**config.mk**
```make
export PLATFORM = ihp-sg13g2
export DESIGN_NAME = mmio_button_bridge
export DESIGN_NICKNAME = d
export VERILOG_FILES = /design/src/rtl/mmio_pkg.sv /design/src/rtl/btn_debounce_channel.sv /design/src/rtl/mmio_button_bridge.sv
export SDC_FILE = /design/constraint.sdc
export NUM_CORES = 1
export LEC_CHECK = 0
export BUFFER_PORTS_ARGS = -buffer_cell sg13g2_buf_2
export CORE_MARGIN = 25
export CORE_UTILIZATION = 53
export CTS_CLUSTER_SIZE = 7
export DETAILED_ROUTE_END_ITERATION = 12
export PLACE_DENSITY_LB_ADDON = 0.15
export SLEW_MARGIN = 20
export SYNTH_ARGS = -nofsm -noshare
export SYNTH_HDL_FRONTEND = slang
export SYNTH_SLANG_ARGS = --single-unit
export TNS_END_PERCENT = 20
```
**constraint.sdc**
```tcl
create_clock -name clock -period 3.9 [get_ports clock]
set_input_delay 0.195 -clock clock [delete_from_list [all_inputs] [get_ports clock]]
set_output_delay 0.195 -clock clock [all_outputs]
set_load 0.005 [all_outputs]
```
**src/rtl/mmio_pkg.sv**
```systemverilog
// Shared constants and helpers for the MMIO button bridge.
package mmio_pkg;

   // Default word addresses of the memory-mapped registers
   localparam int unsigned DEFAULT_OUT_ADDR  = 32'd2000;
   localparam int unsigned DEFAULT_BASE_ADDR = 32'd3000;
   localparam int unsigned DEFAULT_STRIDE    = 32'd1000;

   // Bit positions inside a channel status read word
   localparam int ST_PENDING = 0;
   localparam int ST_LEVEL   = 1;

   // Number of bits needed to hold values 0 .. v-1 (at least 1)
   function automatic int clog2(input int v);
      int r;
      int x;
      r = 0;
      x = v - 1;
      while (x > 0) begin
         r = r + 1;
         x = x >> 1;
      end
      if (r < 1) r = 1;
      return r;
   endfunction

endpackage

```
**src/rtl/btn_debounce_channel.sv**
```systemverilog
// One button channel: two-flop synchroniser, stability counter and
// rising-edge detect. rise_pulse is high during the cycle whose closing
// edge moves level from 0 to 1, so a consumer register sees it on that edge.
module btn_debounce_channel
   import mmio_pkg::*;
#(
   parameter int DEBOUNCE_CYCLES = 16
)(
   input  logic clock,
   input  logic reset,
   input  logic raw,
   output logic level,
   output logic rise_pulse
);

   localparam int             CW      = clog2(DEBOUNCE_CYCLES);
   localparam logic [CW-1:0]  CNT_MAX = CW'(DEBOUNCE_CYCLES - 1);

   if (DEBOUNCE_CYCLES < 2) begin : g_bad_cycles
      $error("DEBOUNCE_CYCLES must be at least 2");
   end

   logic          r_s1;
   logic          r_s2;
   logic          r_level;
   logic [CW-1:0] r_cnt;
   logic          w_change;
   logic          w_accept;

   assign w_change   = (r_s2 != r_level);
   assign w_accept   = w_change && (r_cnt == CNT_MAX);
   assign rise_pulse = w_accept && r_s2;
   assign level      = r_level;

   // Bring the asynchronous button into the clock domain
   always_ff @(posedge clock or posedge reset) begin
      if (reset) begin
         r_s1 <= 1'b0;
         r_s2 <= 1'b0;
      end else begin
         r_s1 <= raw;
         r_s2 <= r_s1;
      end
   end

   // Accept a new level only after it has differed for DEBOUNCE_CYCLES cycles
   always_ff @(posedge clock or posedge reset) begin
      if (reset) begin
         r_level <= 1'b0;
         r_cnt   <= '0;
      end else if (!w_change) begin
         r_cnt <= '0;
      end else if (w_accept) begin
         r_level <= r_s2;
         r_cnt   <= '0;
      end else begin
         r_cnt <= r_cnt + CW'(1);
      end
   end

endmodule

```
**src/rtl/mmio_button_bridge.sv**
```systemverilog
// Memory-mapped bridge: button status registers with read-to-clear press
// flags, a write-only VGA output register, and RAM pass-through for all
// other addresses. Read data is registered (one cycle latency).
module mmio_button_bridge
   import mmio_pkg::*;
#(
   parameter int          NUM_BTNS        = 4,
   parameter int unsigned BASE_ADDR       = DEFAULT_BASE_ADDR,
   parameter int unsigned STRIDE          = DEFAULT_STRIDE,
   parameter int unsigned OUT_ADDR        = DEFAULT_OUT_ADDR,
   parameter int          DEBOUNCE_CYCLES = 16,
   parameter int          DATA_W          = 32
)(
   input  logic                clock,
   input  logic                reset,
   input  logic [NUM_BTNS-1:0] btn_in,
   input  logic [31:0]         address_dmem,
   input  logic                wren,
   input  logic [DATA_W-1:0]   data,
   input  logic [DATA_W-1:0]   q_ram,
   output logic [DATA_W-1:0]   q_dmem,
   output logic [DATA_W-1:0]   to_vga,
   output logic                to_vga_valid,
   output logic [NUM_BTNS-1:0] btn_level,
   output logic [NUM_BTNS-1:0] btn_pending
);

   if (NUM_BTNS < 1 || NUM_BTNS > 16) begin : g_bad_num
      $error("NUM_BTNS must be in 1..16");
   end
   if (DATA_W < 2) begin : g_bad_width
      $error("DATA_W must hold the two status bits");
   end

   logic [NUM_BTNS-1:0] w_level;
   logic [NUM_BTNS-1:0] w_rise;
   logic [NUM_BTNS-1:0] w_hit;
   logic [NUM_BTNS-1:0] w_clr;
   logic                w_out_hit;
   logic [DATA_W-1:0]   w_rd_word;

   logic [NUM_BTNS-1:0] r_pending;
   logic [DATA_W-1:0]   r_q_dmem;
   logic [DATA_W-1:0]   r_to_vga;
   logic                r_vga_valid;

   for (genvar i = 0; i < NUM_BTNS; i++) begin : g_ch
      localparam logic [31:0] CH_ADDR = 32'(BASE_ADDR + i * STRIDE);

      if (CH_ADDR == 32'(OUT_ADDR)) begin : g_addr_clash
         $error("channel address collides with OUT_ADDR");
      end

      btn_debounce_channel #(
         .DEBOUNCE_CYCLES (DEBOUNCE_CYCLES)
      ) u_chan (
         .clock      (clock),
         .reset      (reset),
         .raw        (btn_in[i]),
         .level      (w_level[i]),
         .rise_pulse (w_rise[i])
      );

      assign w_hit[i] = (address_dmem == CH_ADDR);
   end

   assign w_out_hit = (address_dmem == 32'(OUT_ADDR));
   assign w_clr     = w_hit & {NUM_BTNS{~wren}};

   // Select status word for a channel read, RAM data otherwise
   always_comb begin
      w_rd_word = q_ram;
      for (int i = 0; i < NUM_BTNS; i++) begin
         if (!wren && w_hit[i]) begin
            w_rd_word             = '0;
            w_rd_word[ST_LEVEL]   = w_level[i];
            w_rd_word[ST_PENDING] = r_pending[i];
         end
      end
   end

   // Sticky press flags: a new rising event beats a same-cycle read clear
   always_ff @(posedge clock or posedge reset) begin
      if (reset) begin
         r_pending <= '0;
      end else begin
         r_pending <= (r_pending & ~w_clr) | w_rise;
      end
   end

   // Registered read data back to the processor
   always_ff @(posedge clock or posedge reset) begin
      if (reset) begin
         r_q_dmem <= '0;
      end else begin
         r_q_dmem <= w_rd_word;
      end
   end

   // Latch writes to the VGA register and pulse valid for each one
   always_ff @(posedge clock or posedge reset) begin
      if (reset) begin
         r_to_vga    <= '0;
         r_vga_valid <= 1'b0;
      end else begin
         r_vga_valid <= wren && w_out_hit;
         if (wren && w_out_hit) begin
            r_to_vga <= data;
         end
      end
   end

   assign q_dmem       = r_q_dmem;
   assign to_vga       = r_to_vga;
   assign to_vga_valid = r_vga_valid;
   assign btn_level    = w_level;
   assign btn_pending  = r_pending;

endmodule

```
==> results of run 1 <==
-- metal layers --
| metal | GRT usage [%] | routed length (um) | vias up |
|---|---|---|---|
| Metal1 | - | - | 1707 |
| Metal2 | 20.79 | 9460 | 1445 |
| Metal3 | 12.28 | 7449 | 68 |
| Metal4 | 0.6195 | 514 | 0 |
| Metal5 | 0 | 0 | - |
-- metrics by stage --
step | instances | power, mW | area [um2] | hold WS, ps
floorplan | 334 | 1.417 | 7294 | 183.6
global placement | 522 | 1.472 | 8927 | 184.2
detailed placement | 522 | 1.476 | 8927 | 184.2
CTS | 580 | 2.056 | 9825 | 0.3784
global route | 587 | 2.110 | 9939 | 6.821
finish | 587 | 2.050 | 9939 | 42.18
-- repair_timing --
action                    CTS  global route
hold endpoints to repair   26             7
resized for setup           0             0
setup buffers               0             0
hold buffers               26             7
-- power by group through the flow --
| stage | Clock, mW | Sequential [mW] | Combinational (mW) |
|---|---|---|---|
| 4_1_cts | 0.577 | 1.37 | 0.112 |
| 2_1_floorplan | 0 | 1.38 | 0.0329 |
| 5_1_grt | 0.613 | 1.37 | 0.128 |
| 3_5_place_dp | 0 | 1.38 | 0.0954 |
| 3_3_place_gp | 0 | 1.38 | 0.0927 |
| 6_report | 0.565 | 1.37 | 0.117 |
-- path summary, 6_finish.rpt --
path	start	end	slack, ps	cells after the start
setup / recovery	address_dmem[23]	to_vga[26]$_DFFE_PP0P_	2360	7
hold / removal	data[22]	to_vga[22]$_DFFE_PP0P_	40	2
setup reg to reg	g_ch[2].u_chan.level$_DFFE_PP0P_	q_dmem[1]$_DFF_PP0_	3070	5
hold reg to reg	g_ch[0].u_chan.r_s1$_DFF_PP0_	g_ch[0].u_chan.r_s2$_DFF_PP0_	190	0
max in group asynchronous	reset	q_dmem[15]$_DFF_PP0_	2770	6
min in group asynchronous	reset	g_ch[1].u_chan.r_cnt[1]$_DFF_PP0_	220	2
-- cells in the final DEF (no fill, tap or decap), types with 2 or more instances in the layout --
master and n:
nand3b_1 3, o21ai_1 8, nor2_1 20, nand2b_1 2, a21o_1 3, nor2b_1 2, nand3_1 5, xor2_1 8
or4_1 3, buf_2 175, dfrbpq_1 97, xnor2_1 8, nor4_2 3, buf_8 16, inv_1 55, nor3_1 35
and2_1 2, buf_1 27, or3_2 2, a22oi_1 2, nand2_1 14, mux2_2 3, dlygate4sd3_1 33, nor4_1 9
a21oi_1 2, mux2_1 33, and4_1 4, nand4_1 9
-- flip-flops by register name (all words and copies together) (netlist names) --
| name | flops |
|---|---|
| g_ch.u_chan.r_s2 | 4 |
| g_ch.u_chan.r_s1 | 4 |
| to_vga_valid | 1 |
| g_ch.u_chan.r_cnt | 16 |
| q_dmem | 32 |
| btn_pending | 4 |
| g_ch.u_chan.level | 4 |
| to_vga | 32 |
-- worst register-to-register path, delay by kind of cell (launching register included) --
kind / cells / stage delay [ps]
buffers and inverters: 1 / 50
DFF: 1 / 240
AOI/OAI and AO/OA: 3 / 250
and+or+nand+nor: 1 / 170
-- cells in the mapped netlist (all sizes together) --
cell type,number,area [um2]
dfrbpq,97,4752
inv,40,217.7
mux2,36,658.6
nor3,35,317.5
nor2,20,145.2
buf,14,150.6
nand2,14,101.6
nor4,12,163.3
nand4,9,97.98
o21ai,8,72.58
xnor2,8,116.1
xor2,8,116.1
nand3,5,45.36
and4,4,58.06
or4,4,59.88
a21o,3,38.10
nand3b,3,38.10
or3,3,41.73
a21oi,2,18.14
a22oi,2,21.70
and2,2,18.14
nand2b,2,18.14
nor2b,2,18.14
or2,1,9.072
-- final cells by class --
cell class / count / area, um2 / share of cell area, %
inverters: 40 / 217.7 / 2.191
clock buffers: 17 / 391.9 / 3.943
multi-input cells: 183 / 2174 / 21.87
clock inverters: 15 / 81.65 / 0.8215
flip-flops and latches: 97 / 4752 / 47.81
repair buffers: 235 / 2322 / 23.37
-- kinds of logic after synthesis --
family          share of synthesized area [%]
simple gates                            15.52
flops                                   65.15
xor+xnor                                3.184
compound gates                          2.064
buf+inv                                 5.050
mux                                     9.030
==> reports/results.txt, run 1 <==
Status: finished with violations
Failing checks: max-fanout violations
RSZ-0062 raised after global routing: no
Die width: 167.3 um
Initial core utilization: 55.14%
Sw power: 0.3029 mW
Worst Tran Pin Value: 311.2 ps
Tot GR Track Use: 8.166%
Syn Inst Count: 334
# fillers: 538
Antenna Diode Count: 0
Share of cells above drive strength 1: 34.24%
I/O pin total: 176
Clock transition at path regs: 40 ps
Total congestion overflow: 0
VDD IR max: 0.003179 V
Syn. warnings: 1
Max Freq: 648.8 MHz
CP bufs+invs: 3
Final core utilization: 75.14%
TritonCTS clock tree: built
First-pass GRT wire length: 24.83 mm
Final period util: 39.52%
Internal power: 1.746 mW
Sw Ratio: 14.78%
Final layout net count: 677
Clk buf depth: 2
Vias post-DR: 3220
Max Slew Vio Count: 0
Area grow syn2layout: 36.27%
Post-route setup slack: 2359 ps
Slew margin rel.: 87.59%
Core ar.: 13230 um2
Worst hold path type: primary input to flop
CTS Root Cell: buf_4
Part of the power in the clock network: 27.6%
CP startpoint kind: primary input
Final Skew: 2.748 ps
DR WL/cell: 29.68 um
Critical Setup Path Class: primary input to flop
Mapped Nets: 437
Sequential Power Share: 66.7%
Post-synthesis sequential area ratio: 65.15%
Clock Latency Late Sink: 340 ps
IO Port Bufs: 175
Avg Inst Size Synth: 21.84 um2
Tmin final: 1541 ps
DIE HEIGHT: 167.3 um
Largest net degree at the start of global routing: 17
Combinational power share: 5.7%
DRT Pass-1 Iters: 4
Setup Viol. Count Final: 0
H-tree levels: 4
Crit Path Max Fanout: 8
Top delay family on crit path: simple AND/OR/NAND/NOR gates
Max-Cap Viols: 0
Max-fanout violation count: 1
FP Rows: 30
Die area: 27990 um2
Routed wire length: 17.42 mm
WP data required: 4120 ps
P_leak: 285.7 nW
Vias per cell: 5.486
Tap cells: 0
CP peak stage delay: 340 ps
Number of global-route vias before repair: 3302
Initial antenna violation count: 0
Detail Route Antenna Nets: 0
Worst slack, placed: 1970 ps
Slowest CP cell: nor4_2
Hold Vio Cnt, Final: 0
WP data arrival: 1760 ps
CP endpoint kind: flop
Drt drc: 0
CTS Sinks: 97
Detailed placer's ending HPWL: 13.64 mm
PwrDens: 206.2 nW/um2
Initial DRC Count: 168
Post-Route Setup TNS: 0 ps
Num CTS Buffers: 17
Synth unique cells: 29
Critical path cell sequence: buf_2, nor4_2, nand4_1, nor4_2, buf_1, buf_1, mux2_1
Cell area after synthesis: 7294 um2
Routability cong.: 0.5994
Number of synthesized register bits: 97
(Power assumes the default switching activity.)
==> inputs of run 2 (changes only) <==
--- a/config.mk
+++ b/config.mk
@@ -7,7 +7,7 @@
 export LEC_CHECK = 0
 export BUFFER_PORTS_ARGS = -buffer_cell sg13g2_buf_2
 export CORE_MARGIN = 25
-export CORE_UTILIZATION = 53
+export CORE_UTILIZATION = 44
 export CTS_CLUSTER_SIZE = 7
 export DETAILED_ROUTE_END_ITERATION = 12
 export PLACE_DENSITY_LB_ADDON = 0.15
==> constraint.sdc (replaced) <==
create_clock -name clock -period 1.38 [get_ports clock]
set_input_delay 0.069 -clock clock [delete_from_list [all_inputs] [get_ports clock]]
set_output_delay 0.069 -clock clock [all_outputs]
set_load 0.005 [all_outputs]
==> run 2 against run 1 <==
  * The flow still finishes with violations (max-fanout violations)
  * Core utilization decreased by 8.5 points
  * First-iteration DRC count decreased by 1.8%
  * Clock skew increased by 1.7 ps
  * Largest power group unchanged
  * Critical path type unchanged
  * Non-clock buffer count increased by 49
  * Combinational power increased to 3.4 times the previous value
  * Cell area increased by 7.2%
  * Total power increased to 2.9 times the previous value
  * Hold slack got worse by 21 ps
  * Worst setup slack got worse by 2000 ps
  * Via count increased by 7.5%
==> reports/results.txt, run 2 (synthesized netlist as in run 1, its figures left out) <==
Status: finished with violations (unchanged)
Failing checks: max-fanout violations (unchanged)
Max Freq: 975.4 MHz
IO Port Bufs: 175 (unchanged)
Post-Route Setup TNS: 0 ps (unchanged)
VDD IR max: 0.004361 V (was 0.003179 V)
Tot GR Track Use: 7.979% (was 8.166%)
Hold Vio Cnt, Final: 0 (unchanged)
Largest net degree at the start of global routing: 17 (unchanged)
Combinational power share: 6.8% (was 5.7%)
Initial antenna violation count: 0 (unchanged)
PwrDens: 551.7 nW/um2 (was 206.2 nW/um2)
Max-fanout violation count: 1 (unchanged)
TritonCTS clock tree: built (unchanged)
Sw power: 0.8849 mW (was 0.3029 mW)
Max Slew Vio Count: 0 (unchanged)
Die width: 178.8 um (was 167.3 um)
Internal power: 4.990 mW (was 1.746 mW)
CP startpoint kind: primary input (unchanged)
Initial core utilization: 45.62% (was 55.14%)
Tmin final: 1025 ps
Clk buf depth: 2 (unchanged)
Die area: 31950 um2 (was 27990 um2)
WP data required: 1600 ps (was 4120 ps)
RSZ-0062 raised after global routing: no (unchanged)
Pwr Total: 5.876 mW (was 2.050 mW)
Final Skew: 4.423 ps (was 2.748 ps)
Crit Path Max Fanout: 8 (unchanged)
P_leak: 425.5 nW (was 285.7 nW)
Antenna Diode Count: 0 (unchanged)
Number of global-route vias before repair: 3626 (was 3302)
R2r worst-path depth: 5 (unchanged)
WP data arrival: 1250 ps (was 1760 ps)
# placed instances: 537 (was 522)
H-tree levels: 4 (unchanged)
DIE HEIGHT: 178.8 um (was 167.3 um)
CP endpoint kind: flop (unchanged)
Slew margin rel.: 88.44% (was 87.59%)
Setup Viol. Count Final: 0 (unchanged)
CP dominant cell by count: buf_2
Clock Latency Late Sink: 340 ps (about the same)
CTS resizes: 0 (unchanged)
Total congestion overflow: 0 (unchanged)
Detailed placer's ending HPWL: 13.81 mm (was 13.64 mm)
Non-filler cells, final: 636 (was 587)
Vias per cell: 5.442 (was 5.486)
Routed wire length: 18.77 mm (was 17.42 mm)
CTS Root Cell: buf_4 (unchanged)
Critical path cell sequence: buf_2, nor4_2, nand4_1, buf_1, nor4_2, buf_2, buf_2, mux2_2 (was buf_2, nor4_2, nand4_1, nor4_2, buf_1, buf_1, mux2_1)
Sequential Power Share: 65.7% (was 66.7%)
Final core utilization: 66.62% (was 75.14%)
Worst Tran Pin Value: 289.8 ps (was 311.2 ps)
DRT Pass-1 Iters: 4 (unchanged)
Area grow syn2layout: 46.02% (was 36.27%)
First-pass GRT wire length: 27.16 mm (was 24.83 mm)
Final layout net count: 726 (was 677)
FP Rows: 33 (was 30)
Routability cong.: 0.5981 (was 0.5994)
CTS Sinks: 97 (unchanged)
Worst hold path type: primary input to flop (unchanged)
Part of the power in the clock network: 27.5% (was 27.6%)
Clock transition at path regs: 40 ps (about the same)
Core ar.: 15990 um2 (was 13230 um2)
Detail Route Antenna Nets: 0 (unchanged)
CP peak stage delay: 200 ps (was 340 ps)
Sw Ratio: 15.06% (was 14.78%)
Max-Cap Viols: 0 (unchanged)
Drt drc: 0 (unchanged)
Most frequent cells in the layout: 178 x buf_2, 97 x dfrbpq_1, 67 x dlygate4sd3_1, 54 x inv_1, 36 x buf_1 (was 175 x buf_2, 97 x dfrbpq_1, 55 x inv_1, 35 x nor3_1)
Worst hold slack: 21.52 ps (was 42.18 ps)
Critical Setup Path Class: primary input to flop (unchanged)
Commonest non-fill, non-tap cell in the layout: buf_2 (unchanged)
DR WL/cell: 29.51 um (was 29.68 um)
Share of cells above drive strength 1: 32.70% (was 34.24%)
Vias post-DR: 3461 (was 3220)
Num CTS Buffers: 17 (unchanged)
Initial DRC Count: 165 (was 168)
Final period util: 74.29%
Worst Hold Path Cells: 4 (was 2)
I/O pin total: 176 (unchanged)
Slowest CP cell: buf_2 (was nor4_2)
Tap cells: 0 (unchanged)
## run 2: changes by cell type in the layout (fill, tap and decap cells not counted), sizes merged
cell         before  now
buf             219  234
dlygate4sd3      33   67
## run 2: final cells by class
| type | instances | area [um2] |
|---|---|---|
| Sequential cell | 97 | 4752 |
| Inverter | 40 | 219.5 |
| Multi-Input combinational cell | 183 | 2174 |
| Fill cell | 713 | 5336 |
| Clock inverter | 15 | 81.65 |
| Timing Repair Buffer | 284 | 3032 |
| Clock buffer | 17 | 391.9 |
## run 2: worst paths after layout
| path | from | endpoint | slack (ps) |
|---|---|---|---|
| worst max register to register | g_ch[2].u_chan.level$_DFFE_PP0P_ | q_dmem[1]$_DFF_PP0_ | 580 |
| worst max-delay path | address_dmem[23] | to_vga[30]$_DFFE_PP0P_ | 350 |
| min in group asynchronous | reset | q_dmem[22]$_DFF_PP0_ | 160 |
| worst min register to register | g_ch[2].u_chan.r_s1$_DFF_PP0_ | g_ch[2].u_chan.r_s2$_DFF_PP0_ | 190 |
| max in group asynchronous | reset | to_vga[21]$_DFFE_PP0P_ | 910 |
| worst min-delay path | q_ram[1] | q_dmem[1]$_DFF_PP0_ | 20 |
## run 2: power groups by stage
stage          logic (mW)  clock network (mW)  registers, mW
3_3_place_gp        0.271                   0           3.90
5_1_grt             0.431                1.77           3.87
4_1_cts             0.393                1.66           3.86
2_1_floorplan      0.0931                   0           3.90
6_report            0.397                1.62           3.86
3_5_place_dp        0.275                   0           3.90
## run 2: metal layers
| metal | track usage (%) | vias up | routed length [um] | part of all wire (%) |
|---|---|---|---|---|
| Metal1 | - | 1807 | - | - |
| Metal2 | 19.46 | 1585 | 9853 | 53 |
| Metal3 | 12.65 | 67 | 8398 | 45 |
| Metal4 | 0.6147 | 2 | 507 | 2.7 |
| Metal5 | 0 | - | 7 | 0.037 |
## run 2: stage by stage
| step | area (um2) | setup WS [ps] |
|---|---|---|
| final | 10650 | 354.7 |
| after global routing | 10650 | 298.1 |
| after CTS | 10650 | 346.7 |
| after detailed placement | 9083 | -8.084 |
| after global placement | 9083 | -5.254 |
| after floorplan | 7296 | 93.38 |
## run 2: timing repair
item,4_1_cts,5_1_grt
setup buffers,0,0
endpoints found under the hold margin,67,0
hold buffers,67,0
## run 2: critical path: cells and delay by family
family	cells	cell delay (ps)
buffers and inverters	4	510
muxes	1	180
and+or+nand+nor	3	470
==> inputs of run 3 (changes only) <==
--- a/config.mk
+++ b/config.mk
@@ -5,9 +5,10 @@
 export SDC_FILE = /design/constraint.sdc
 export NUM_CORES = 1
 export LEC_CHECK = 0
+export ABC_AREA = 1
 export BUFFER_PORTS_ARGS = -buffer_cell sg13g2_buf_2
 export CORE_MARGIN = 25
-export CORE_UTILIZATION = 44
+export CORE_UTILIZATION = 45
 export CTS_CLUSTER_SIZE = 7
 export DETAILED_ROUTE_END_ITERATION = 12
 export PLACE_DENSITY_LB_ADDON = 0.15
==> constraint.sdc (replaced) <==
create_clock -name clock -period 0.85 [get_ports clock]
set_input_delay 0.0425 -clock clock [delete_from_list [all_inputs] [get_ports clock]]
set_output_delay 0.0425 -clock clock [all_outputs]
set_load 0.005 [all_outputs]
==> run 3 against run 2 <==
  * The flow still finishes with violations (max-fanout violations)
  * Clock skew grew 1.2 ps
  * Cell area grew 7.2%
  * Core utilization grew 1.7 points
==> reports/results.txt, run 3 <==
Status: finished with violations (unchanged)
Failing checks: max-fanout violations (unchanged)
DIE HEIGHT: 181.0 um (was 178.8 um)
I/O pin total: 176 (unchanged)
CP bufs+invs: 1 (was 4)
Total congestion overflow: 0 (unchanged)
Clk buf depth: 2 (unchanged)
Drt drc: 0 (unchanged)
RSZ-0062 raised after global routing: yes (was no)
CP startpoint kind: flop (was primary input)
Area grow syn2layout: 47.97% (was 46.02%)
Routed Metal4 length: 138 um (was 507 um)
Crit Path Max Fanout: 3 (was 8)
Reg-to-reg slack, setup: 60 ps (was 580 ps)
Post-synth top cells: 97 x dfrbpq_1, 74 x nand2_1, 60 x inv_1, 60 x nor2_1, 38 x o21ai_1 (was 97 x dfrbpq_1, 40 x inv_1, 35 x nor3_1)
Synth unique cells: 24 (was 29)
Mux share of post-synthesis cell area: 0% (was 9.030%)
Max Freq: 1259 MHz
Wire length on Metal3: 7.666 mm (was 8.398 mm)
WP data required: 1060 ps (was 1600 ps)
Post-synth top area share: 61.58% (was 65.15%)
Tot GR Track Use: 7.580% (was 7.979%)
Final period util: 93.41%
Most frequent cells in the layout: 186 x buf_2, 96 x dfrbpq_1, 74 x inv_1, 71 x nand2_1, 68 x dlygate4sd3_1 (was 178 x buf_2, 97 x dfrbpq_1, 67 x dlygate4sd3_1, 54 x inv_1, 36 x buf_1)
CP endpoint kind: flop (unchanged)
Hold Vio Cnt, Final: 0 (unchanged)
DRT Pass-1 Iters: 4 (unchanged)
PwrDens: 839.0 nW/um2 (was 551.7 nW/um2)
Initial DRC Count: 135 (was 165)
Slowest CP cell: dfrbpq_1 (was buf_2)
Tap cells: 0 (unchanged)
Mapped Nets: 545 (was 437)
WL Metal2: 10.87 mm (was 9.853 mm)
P_leak: 426.5 nW (was 425.5 nW)
Syn Inst Count: 442 (was 334)
Top delay family on crit path: simple AND/OR/NAND/NOR gates (was buffers and inverters)
Yosys top cell by area: dfrbpq_1 (unchanged)
CP peak stage delay: 200 ps (about the same)
Critical path cell sequence: nand2_1, nor2b_2, nand2_1, buf_1, o21ai_1 (was buf_2, nor4_2, nand4_1, buf_1, nor4_2, buf_2, buf_2, mux2_2)
Reg-to-Reg Start: g_ch[0].u_chan.r_cnt[0]$_DFF_PP0_ (was g_ch[2].u_chan.level$_DFFE_PP0P_)
FP Rows: 34 (was 33)
Synth top area cells: dfrbpq_1 62%, nand2_1 7.0%, nor2_1 5.6% (was dfrbpq_1 65%, mux2_1 8.2%, nor3_1 4.4%)
TritonCTS clock tree: built (unchanged)
Final Skew: 5.617 ps (was 4.423 ps)
XOR/XNOR share of the synthesized area: 0.7524% (was 3.184%)
Die width: 181.0 um (was 178.8 um)
Worst slack, placed: -267.6 ps (was -8.084 ps)
Final layout net count: 869 (was 726)
Vias per cell: 4.831 (was 5.442)
CTS Sinks: 97 (unchanged)
Worst Tran Pin Value: 189.5 ps (was 289.8 ps)
Syn. warnings: 1 (unchanged)
First-pass GRT wire length: 27.89 mm (was 27.16 mm)
Max Slew Vio Count: 0 (unchanged)
Clock Latency Late Sink: 340 ps (about the same)
CTS Root Cell: buf_4 (unchanged)
Largest net degree at the start of global routing: 17 (unchanged)
Primary FF master, synth: dfrbpq_1 (unchanged)
WP data arrival: 1000 ps (was 1250 ps)
Die area: 32740 um2 (was 31950 um2)
CP dominant cell by count: nand2_1 (was buf_2)
Detailed placer's ending HPWL: 14.65 mm (was 13.81 mm)
Most common cell in the synthesized netlist: dfrbpq_1 (unchanged)
Antenna Diode Count: 0 (unchanged)
Vias post-DR: 3763 (was 3461)
Detail Route Antenna Nets: 0 (unchanged)
# fillers: 780 (was 713)
Initial core utilization: 46.16% (was 45.62%)
Initial antenna violation count: 0 (unchanged)
Number of global-route vias before repair: 3941 (was 3626)
R2r worst-path depth: 5 (unchanged)
Multi-input combinational cell area: 2366 um2 (was 2174 um2)
Complex-gate fraction of the synthesized area: 4.797% (was 2.064%)
Max-fanout violation count: 1 (unchanged)
Post-synthesis simple-gate area fraction: 24.74% (was 15.52%)
DR WL/cell: 23.98 um (was 29.51 um)
Number of synthesized register bits: 97 (unchanged)
VDD IR max: 0.03230 V (was 0.004361 V)
Commonest non-fill, non-tap cell in the layout: buf_2 (unchanged)
Critical Setup Path Class: flop to flop (was primary input to flop)
Post-synthesis sequential area ratio: 61.58% (was 65.15%)
IO Port Bufs: 175 (unchanged)
Max-Cap Viols: 0 (unchanged)
Cell area after synthesis: 7717 um2 (was 7294 um2)
Post-CTS Setup Inserts: 0 (unchanged)
Avg Inst Size Synth: 17.46 um2 (was 21.84 um2)
Share of cells above drive strength 1: 35.56% (was 32.70%)
Routability cong.: 0.5587 (was 0.5981)
Core ar.: 16720 um2 (was 15990 um2)
Uppermost layer routed: Metal4 (was Metal5)
Register area: 4754 um2 (was 4752 um2)
Largest family of logic cells by synthesized area: simple AND/OR/NAND/NOR gates (unchanged)
H-tree levels: 4 (unchanged)
Slew margin rel.: 92.44% (was 88.44%)
Post-Route Setup TNS: 0 ps (unchanged)
Worst hold path type: primary input to async pin (was primary input to flop)
Num CTS Buffers: 17 (unchanged)
Routed wire length: 18.68 mm (was 18.77 mm)
Tmin final: 794.0 ps
Post-route setup slack: 55.97 ps (was 354.7 ps)
Clock transition at path regs: 40 ps (about the same)
FF-to-FF End: g_ch[0].u_chan.level$_DFFE_PP0P_ (was q_dmem[1]$_DFF_PP0_)
Setup Viol. Count Final: 0 (unchanged)
run 3: how the worst max path moves through the flow:
stage | startpoint | end | slack (ps) | cells past startpoint
final | g_ch[0].u_chan.r_cnt[0]$_DFF_PP0_ | g_ch[0].u_chan.level$_DFFE_PP0P_ | 60 | 5
after global routing | g_ch[0].u_chan.r_cnt[0]$_DFF_PP0_ | g_ch[0].u_chan.level$_DFFE_PP0P_ | -8 | 5
after CTS | g_ch[2].u_chan.r_cnt[0]$_DFF_PP0_ | btn_pending[2]$_DFF_PP0_ | 40 | 6
after detailed placement | address_dmem[22] | to_vga[21]$_DFFE_PP0P_ | -270 | 11
after global placement | address_dmem[22] | to_vga[21]$_DFFE_PP0P_ | -250 | 11
after floorplan | address_dmem[22] | q_dmem[10]$_DFF_PP0_ | -30 | 9
run 3: kinds of logic after synthesis:
logic type,Yosys count
xor gates and xnor gates,4
AOI/OAI and AO/OA,40
and+or+nand+nor,223
DFF,97
buffers and inverters,78
run 3: layer usage:
layer,vias to the layer above,global-route usage [%]
Metal1,2100,-
Metal2,1632,19.97
Metal3,31,11.32
Metal4,0,0
Metal5,-,0
run 3: tightest hold or removal path, delay by kind of cell:
kind | cells | cell delay (ps)
buf+inv | 3 | 220
run 3: power by group:
part           total [mW]  internal, mW  switching (mW)
Clock                2.63          1.47            1.16
Combinational       0.692         0.430           0.262
Sequential           6.25          6.22          0.0325
Total                9.58          8.13            1.45
run 3: final cells by class:
type                       count  share of cell area [%]
inverter                      61                   2.972
clock inverter                15                  0.7151
multi-input combinational    267                   20.72
sequential                    97                   41.63
timing repair buffer         322                   30.53
clock buffer                  17                   3.432
run 3: metrics by stage:
step	cell area, um2	power, mW	utilization [%]	hold slack, ps	instances
detailed placement	9803	6.809	58.64	134.6	679
floorplan	7722	6.482	-	74.73	442
CTS	11390	9.645	68.11	21.38	779
finish	11420	9.580	68.30	28.38	779
global placement	9803	6.796	58.64	133.7	679
global route	11420	9.884	68.30	4.250	779
run 3: what timing repair did:
action	in CTS	in global routing
setup endpoints to repair	0	9
hold buffers	68	0
hold endpoints to repair	68	0
resized for setup	0	8
